===== config.mk =====
export PLATFORM = ihp-sg13g2
export DESIGN_NAME = divider
export DESIGN_NICKNAME = d
export VERILOG_FILES = /design/src/rtl/divider_pkg.sv /design/src/rtl/divider_step.sv /design/src/rtl/divider.sv
export SDC_FILE = /design/constraint.sdc
export NUM_CORES = 1
export LEC_CHECK = 0
export BUFFER_PORTS_ARGS = -buffer_cell sg13g2_buf_4
export CAP_MARGIN = 40
export CELL_PAD_IN_SITES_DETAIL_PLACEMENT = 1
export CELL_PAD_IN_SITES_GLOBAL_PLACEMENT = 2
export CORE_ASPECT_RATIO = 0.75
export CORE_MARGIN = 17
export CORE_UTILIZATION = 38
export CTS_CLUSTER_SIZE = 6
export DETAILED_ROUTE_END_ITERATION = 16
export GPL_ROUTABILITY_DRIVEN = 0
export PLACE_DENSITY_LB_ADDON = 0.1
export SLEW_MARGIN = 40
export SYNTH_ARGS = -nofsm -noshare
export SYNTH_HDL_FRONTEND = slang
export SYNTH_HIERARCHICAL = 1
export SYNTH_SLANG_ARGS = --single-unit

===== constraint.sdc =====
create_clock -name clk -period 1.6 [get_ports clk]
set_input_delay 0.16 -clock clk [delete_from_list [all_inputs] [get_ports clk]]
set_output_delay 0.16 -clock clk [all_outputs]
set_load 0.03 [all_outputs]

===== src/rtl/divider_pkg.sv =====
// Shared types and constants for the sequential restoring divider.
package divider_pkg;

  // Controller states: waiting, iterating one quotient bit per clock, result cycle.
  typedef enum logic [1:0] {
    IDLE = 2'd0,
    RUN  = 2'd1,
    DONE = 2'd2
  } state_e;

  // Widest operand the divider supports.
  localparam int MAX_WIDTH = 32;

  // Quotient reported for a zero divisor; sliced down to the operand width.
  localparam logic [MAX_WIDTH-1:0] DBZ_QUOTIENT = '1;

  // Bits needed to count WIDTH_IN-1 down to 0 (never less than one bit).
  function automatic int clog2(input int value);
    int w;
    w = 1;
    while ((1 << w) < value) w++;
    return w;
  endfunction

endpackage


===== src/rtl/divider_step.sv =====
// One combinational restoring-division step: shift in the next dividend bit,
// compare against the divisor and subtract when it fits.
module divider_step #(
  parameter int WIDTH = 8
) (
  input  logic [WIDTH-1:0] rem_i,
  input  logic             msb_i,
  input  logic [WIDTH-1:0] divisor_i,
  output logic [WIDTH-1:0] rem_o,
  output logic             q_bit_o
);

  // The compare is one bit wider than the operands so a shifted remainder
  // with its top bit set still compares correctly against the divisor.
  logic [WIDTH:0] partial;

  assign partial = {rem_i, msb_i};

  // Restore-or-subtract decision for this bit position.
  always_comb begin
    // NOTE: every output gets a default before the branch so no latch is inferred.
    rem_o   = partial[WIDTH-1:0];
    q_bit_o = 1'b0;
    if (partial >= {1'b0, divisor_i}) begin
      // The difference is below the divisor, so the low WIDTH bits are exact.
      rem_o   = partial[WIDTH-1:0] - divisor_i;
      q_bit_o = 1'b1;
    end
  end

endmodule


===== src/rtl/divider.sv =====
// Sequential restoring divider, one quotient bit per clock.
// Optional build macro DIVIDER_SIGNED_EN selects two's-complement operands
// (magnitudes divided unsigned, signs restored when the result is loaded).
module divider
  import divider_pkg::*;
#(
  parameter int WIDTH_IN = 8
) (
  input  logic                clk,
  input  logic                rst_n,
  input  logic                start,
  input  logic [WIDTH_IN-1:0] a,
  input  logic [WIDTH_IN-1:0] b,
  output logic                busy,
  output logic                done,
  output logic [WIDTH_IN-1:0] q,
  output logic [WIDTH_IN-1:0] r,
  output logic                div_by_zero
);

  localparam int CNT_W = clog2(WIDTH_IN);

  state_e              state_q;
  logic [CNT_W-1:0]    cnt_q;
  logic [WIDTH_IN-1:0] dvd_q;      // dividend, shifts left and collects quotient bits
  logic [WIDTH_IN-1:0] dvs_q;      // divisor magnitude
  logic [WIDTH_IN-1:0] rem_q;      // working remainder
  logic                busy_q;
  logic                done_q;
  logic [WIDTH_IN-1:0] q_q;
  logic [WIDTH_IN-1:0] r_q;
  logic                dbz_q;

  logic [WIDTH_IN-1:0] a_mag;
  logic [WIDTH_IN-1:0] b_mag;
  logic [WIDTH_IN-1:0] step_rem;
  logic                step_q_bit;
  logic [WIDTH_IN-1:0] quot_next;
  logic [WIDTH_IN-1:0] q_final;
  logic [WIDTH_IN-1:0] r_final;

  divider_step #(.WIDTH(WIDTH_IN)) u_step (
    .rem_i     (rem_q),
    .msb_i     (dvd_q[WIDTH_IN-1]),
    .divisor_i (dvs_q),
    .rem_o     (step_rem),
    .q_bit_o   (step_q_bit)
  );

  assign quot_next = {dvd_q[WIDTH_IN-2:0], step_q_bit};

`ifdef DIVIDER_SIGNED_EN
  logic neg_quot_q;   // operand signs differ
  logic neg_rem_q;    // dividend was negative

  assign a_mag   = a[WIDTH_IN-1] ? (~a + WIDTH_IN'(1)) : a;
  assign b_mag   = b[WIDTH_IN-1] ? (~b + WIDTH_IN'(1)) : b;
  // Most-negative / -1 yields a magnitude that wraps back to most-negative.
  assign q_final = neg_quot_q ? (~quot_next + WIDTH_IN'(1)) : quot_next;
  assign r_final = neg_rem_q  ? (~step_rem  + WIDTH_IN'(1)) : step_rem;
`else
  assign a_mag   = a;
  assign b_mag   = b;
  assign q_final = quot_next;
  assign r_final = step_rem;
`endif

  // Controller, datapath registers and registered outputs in one process.
  always_ff @(posedge clk or negedge rst_n) begin
    if (!rst_n) begin
      // NOTE: sequential state uses non-blocking assignments so every register
      // samples pre-edge values regardless of statement order.
      state_q <= IDLE;
      cnt_q   <= '0;
      dvd_q   <= '0;
      dvs_q   <= '0;
      rem_q   <= '0;
      busy_q  <= 1'b0;
      done_q  <= 1'b0;
      q_q     <= '0;
      r_q     <= '0;
      dbz_q   <= 1'b0;
`ifdef DIVIDER_SIGNED_EN
      neg_quot_q <= 1'b0;
      neg_rem_q  <= 1'b0;
`endif
    end else begin
      done_q <= 1'b0;
      case (state_q)
        IDLE, DONE: begin
          state_q <= IDLE;
          if (start) begin
            dvd_q <= a_mag;
            dvs_q <= b_mag;
            rem_q <= '0;
            cnt_q <= CNT_W'(WIDTH_IN - 1);
`ifdef DIVIDER_SIGNED_EN
            neg_quot_q <= a[WIDTH_IN-1] ^ b[WIDTH_IN-1];
            neg_rem_q  <= a[WIDTH_IN-1];
`endif
            if (b == '0) begin
              // Zero divisor: no iteration, result is available next cycle.
              state_q <= DONE;
              done_q  <= 1'b1;
              q_q     <= DBZ_QUOTIENT[WIDTH_IN-1:0];
              r_q     <= a;
              dbz_q   <= 1'b1;
            end else begin
              state_q <= RUN;
              busy_q  <= 1'b1;
            end
          end
        end

        RUN: begin
          rem_q <= step_rem;
          dvd_q <= quot_next;
          cnt_q <= cnt_q - CNT_W'(1);
          if (cnt_q == '0) begin
            // Last bit: the step outputs already hold the final result.
            state_q <= DONE;
            busy_q  <= 1'b0;
            done_q  <= 1'b1;
            q_q     <= q_final;
            r_q     <= r_final;
            dbz_q   <= 1'b0;
          end
        end

        default: begin
          state_q <= IDLE;
          busy_q  <= 1'b0;
        end
      endcase
    end
  end

  assign busy        = busy_q;
  assign done        = done_q;
  assign q           = q_q;
  assign r           = r_q;
  assign div_by_zero = dbz_q;

endmodule


==> Word-level counts from Yosys, hierarchy flattened <==
Cells that the tools add are included.
{ "word_totals": {"register_bits": 48, "input_bits": 19, "elab_cells": 59} }
{ "classes": {"addsub": 2, "n_lt_le_gt_ge": 1, "n_eq_ne": 6, "n_mux": 31, "reduce_logical": 9} }
{ "op_table": {"columns": ["op", "n"], "rows": [
  ["8-bit two-way mux", 9],
  ["8-bit one-hot mux with 2 select lines", 4],
  ["9-bit by 8-bit greater-or-equal comparator with 1-bit output", 1],
  ["1-bit two-way mux", 9],
  ["8-bit zero test", 1],
  ["2-bit != test, second input constant", 4],
  ["8-bit subtractor", 1],
  ["2-bit two-way mux", 3],
  ["1-bit one-hot mux with 2 select lines", 3],
  ["3-bit one-hot mux with 2 select lines", 1],
  ["2-bit one-hot mux with 2 select lines", 1],
  ["2-bit AND reduction", 2],
  ["4-bit AND reduction", 1],
  ["3-bit zero test", 1],
  ["3-bit two-way mux", 1],
  ["3-bit AND reduction", 1],
  ["3-bit by 1-bit subtractor with 3-bit output, second input constant", 1],
  ["2-bit by 1-bit == test with 1-bit output, second input constant", 1],
  ["2-bit == test, second input constant", 1],
  ["2-bit zero test", 1],
  ["2-bit nonzero test", 1],
  ["2-bit OR reduction", 1]
]} }

==> Longest topological paths before layout <==
{ "logic_depth": {"depth_word": 4, "depth_mapped": 10, "mapped_depth_nobuf": 9} }

==> By module <==
Netlist, hierarchy kept.
{ "modules_own_cells": {"columns": ["module", "instances", "cells_per_inst", "area_each_um2", "seq_area_each_um2"], "rows": [
  ["divider", 1, 201, 3762.7, 2351.5],
  ["divider_step", 1, 77, 789.2, 0.0]
]} }

==> Worst setup path before layout <==
No wires, ideal clock.
{ "synth_path": {"path_kind": "register to register", "start": "reg dvs_q[0]", "end": "reg r_q[5] (netlist: r[5])", "setup_ns": 0.138, "t_arrival_ns": 1.280, "required_time_ns": 1.462, "path_slack_ns": 0.182, "stages_incl_launch_ff": 10, "n_path_buf": 0, "synth_period_minus_slack_ns": 1.418, "cell_sequence": "dfrbpq_1 nor2b_2 a221oi_1 or4_2 a21oi_1 nor4_2 nand3_1 xnor2_1 nor2_1 a221oi_1"} }
{ "synth_between": {"elab_chain_len": 4} }
{ "synth_rtl": {"columns": ["item", "line", "source"], "rows": [
  ["start: declaration", "divider.sv:26", "logic [WIDTH_IN-1:0] dvs_q;"],
  ["start signal: assignment", "divider.sv:94", "dvs_q <= b_mag;"],
  ["8-bit subtractor / 9-bit by 8-bit greater-or-equal comparator with 1-bit output (equally long branches)", "divider_step.sv:26, divider_step.sv:24", null],
  ["8-bit two-way mux *", "divider_step.sv:24", "if (partial >= {1'b0, divisor_i}) begin"],
  ["named net r_final[5]", "divider.sv:40", "logic [WIDTH_IN-1:0] r_final;"],
  ["8-bit two-way mux *", "divider.sv:119", "if (cnt_q == '0) begin"],
  ["8-bit one-hot mux with 2 select lines *", "divider.sv:89", "case (state_q)"],
  ["end signal: assignment", "divider.sv:125", "r_q <= r_final;"],
  ["end: declaration", "divider.sv:31", "logic [WIDTH_IN-1:0] r_q;"]
]} }
Mark *: on every way through the listed nets, which the timed path passes. The rest lies on a longest branch. The select of a mux whose other input is x is not followed.
A chain may end at the register's enable or synchronous reset.

==> Worst setup path in the final report <==
{ "layout_path": {"start": "reg dvs_q[0]", "end": "reg rem_q[5]"} }
{ "layout_between": {"elab_chain_len": 3} }
{ "layout_rtl": {"columns": ["item", "line", "source"], "rows": [
  ["8-bit subtractor / 9-bit by 8-bit greater-or-equal comparator with 1-bit output (equally long branches)", "divider_step.sv:26, divider_step.sv:24", null],
  ["8-bit two-way mux *", "divider_step.sv:24", null],
  ["named net r_final[5]", "divider.sv:40", null],
  ["8-bit one-hot mux with 2 select lines *", "divider.sv:89", null],
  ["end signal: assignment", "divider.sv:116", "rem_q <= step_rem;"],
  ["end: declaration", "divider.sv:27", "logic [WIDTH_IN-1:0] rem_q;"]
]} }
Mark *: on every way through the listed nets, which the timed path passes. The rest lies on a longest branch.

==> qor.yml <==
p_leak_nw: 371
ant_nets: 0
die_h_um: 129
initial_utilization: 0.399
root_buffer: "buf_4"
cts.sinks: 48
finalSetupViolCount: 0
wl_metal2_mm: 4.65
wirelength_mm: 9.07
cp_cell_sequence: "nor2b_2 -> a221oi_1 -> or4_2 -> a21oi_2 -> nor4_2 -> buf_2 -> nand3_1 -> xnor2_1 -> buf_1 -> a22oi_1 -> inv_1"
insertion_delay_ps: 240
area_delta_synth_final_pct: 20.8
first_pass_iters: 4
yosys_warnings: 4
wl_metal3_mm: 4.40
drv_fanout: 0
ys_seq_elements: 48
syn-num-nets: 297
grt_pass1_vias: 2347
power_mw: 5.10
overflow: 0
n_antenna_cell: 0
numCtsBuffers: 9
crit_path_end_kind: "flop"
worst_pin_slew_ps: 399
final_common_cell: "inv_1"
finalCritPeriodShare: 0.978
outcome: "complete, no violations"
instances_no_fill: 358
hold_buffers: 0
io_buffers: 37
netlist_area_um2: 4550
hold_violations: 0
max_slew_margin: 0.841
ys_types: 32
final_cell_mix: "inv_1 (47), buf_4 (46), dfrbpq_1 (43)"
cp-start-kind: "flop"
rows: 24
syn_area_per_cell_um2: 16.4
cap_violations: 0
hold_class: "in2async"
utilization: 0.482
vias_per_cell: 5.81
die_x_um: 160
crit_family: "simple AND/OR/NAND/NOR gates"
critPathRequiredTime_ps: 1720
io_pins: 38
dp_cells: 335
slowest_stage: "dfrbpq_2"
drc: 0
clk_pin_slew_worst_paths_ps: 50
max_freq_mhz: 639
die_area_um2: 20700
cts_max_path_buffers: 2
drtIter0Drc: 102
max-vdd-ir-drop_uv: 15400
fin_nets: 379
grt_first_pass_wirelength_mm: 14.5
dr_wl_metal4_um: 21
grt_setup_unrepaired: "yes"
grt_usage: 0.0634
crit_buf_inv: 3
slew_viol_final: 0
criticalPathCategory: "reg2reg"
grt_start_max_net_pins: 9
htreeDepth: 3
coreArea_um2: 11400
hpwl_mm: 7.14
taps: 0
syn_inst: 278
drive_gt1_frac: 0.232
wl_per_cell_um: 25.3
cp_data_arrival_time_ps: 1690
slowest_delay_ps: 210
cp_max_fo: 4
setup_tns_ps: 0
antenna_found_initial: 0
final.min_clock_period_ps: 1560
p_per_area_nw_per_um2: 926
yosysSeqAreaShare: 0.517
cts_tree: "done"
clock_skew_ps: 7.63
vias: 2081
[per-layer routing]
metal / vias up / part of all wire / track usage
Metal5: - / 0 / 0
Metal4: 0 / 0.0023 / 0
Metal3: 8 / 0.49 / 0.112
Metal2: 952 / 0.51 / 0.146
Metal1: 1121 / - / -
[power breakdown]
group / internal [mW] / switching (mW)
sequential: 2.27 / 0.261
clock: 0.207 / 0.262
combinational: 0.970 / 1.12
[synthesized netlist by cell type]
master | number | area (µm²)
inv_1 | 47 | 256
nand3_1 | 3 | 27.2
a21o_1 | 2 | 25.4
a22oi_1 | 10 | 108
nand3b_1 | 1 | 12.7
nor2_1 | 30 | 218
or4_2 | 1 | 16.3
nor2b_1 | 6 | 54.4
nor2_2 | 1 | 10.9
or2_1 | 1 | 9.07
buf_8 | 1 | 23.6
and3_1 | 2 | 25.4
a221oi_1 | 12 | 174
buf_1 | 7 | 50.8
o21ai_1 | 16 | 145
nor4_1 | 2 | 21.8
and2_1 | 1 | 9.07
nor2b_2 | 1 | 12.7
a21oi_1 | 14 | 127
nand2b_1 | 6 | 54.4
nor3_1 | 7 | 63.5
xnor2_1 | 11 | 160
buf_2 | 1 | 9.07
nand2_1 | 19 | 138
a21oi_2 | 9 | 131
or3_1 | 3 | 38.1
nand2b_2 | 1 | 14.5
mux2_1 | 11 | 200
buf_4 | 2 | 29.0
nor4_2 | 1 | 21.8
dfrbpq_1 | 48 | 2350
xor2_1 | 1 | 14.5
[state kept, by name, indices dropped and copies added (netlist names)]
name / cells
r: 8
q: 8
state_q: 2
busy: 1
cnt_q: 3
done: 1
dvd_q: 8
div_by_zero: 1
dvs_q: 8
rem_q: 8
[stage by stage]
step | setup WS (ps) | hold slack (ps) | instance area [µm²]
5_1_grt | -118 | 78.0 | 5500
6_report | 35.1 | 107 | 5500
3_3_place_gp | 58.7 | 283 | 5210
2_1_floorplan | 182 | 257 | 4550
3_5_place_dp | 17.6 | 283 | 5210
4_1_cts | 16.5 | 99.0 | 5340
[worst paths after layout]
path / startpoint / endpoint / slack [ps] / cells past startpoint
max: dvs_q[0] / rem_q[5] / 40 / 11
min: rst_n / cnt_q[0] / 110 / 1
max reg2reg: dvs_q[0] / rem_q[5] / 40 / 11
min reg2reg: div_by_zero / div_by_zero / 300 / 2
max in group asynchronous: rst_n / dvs_q[7] / 970 / 3
min in group clk: b[6] / dvs_q[6] / 110 / 2
[cells by family (layout without fill, tap and decap cells)]
group	count (synthesis)	in the layout	synth area share
flops	48	48	0.517
compound gates	63	63	0.156
buf+inv	58	138	0.0809
xor+xnor	12	12	0.0383
mux	11	11	0.0438
simple gates	86	86	0.164
[final cells by class]
type | count | area [µm²]
timing repair buffer | 82 | 878
multi-input combinational | 172 | 1880
sequential | 48 | 2360
clock buffer | 9 | 131
inverter | 47 | 256
fill | 772 | 5910
[what timing repair did]
action | 4_1_cts | 5_1_grt
setup endpoints to repair | 1 | 16
resized for setup | 1 | 17
setup buffers | 0 | 14
pin swaps | 0 | 17
endpoints found under the hold margin | 0 | 0
Power figures use the tool's default switching activity.
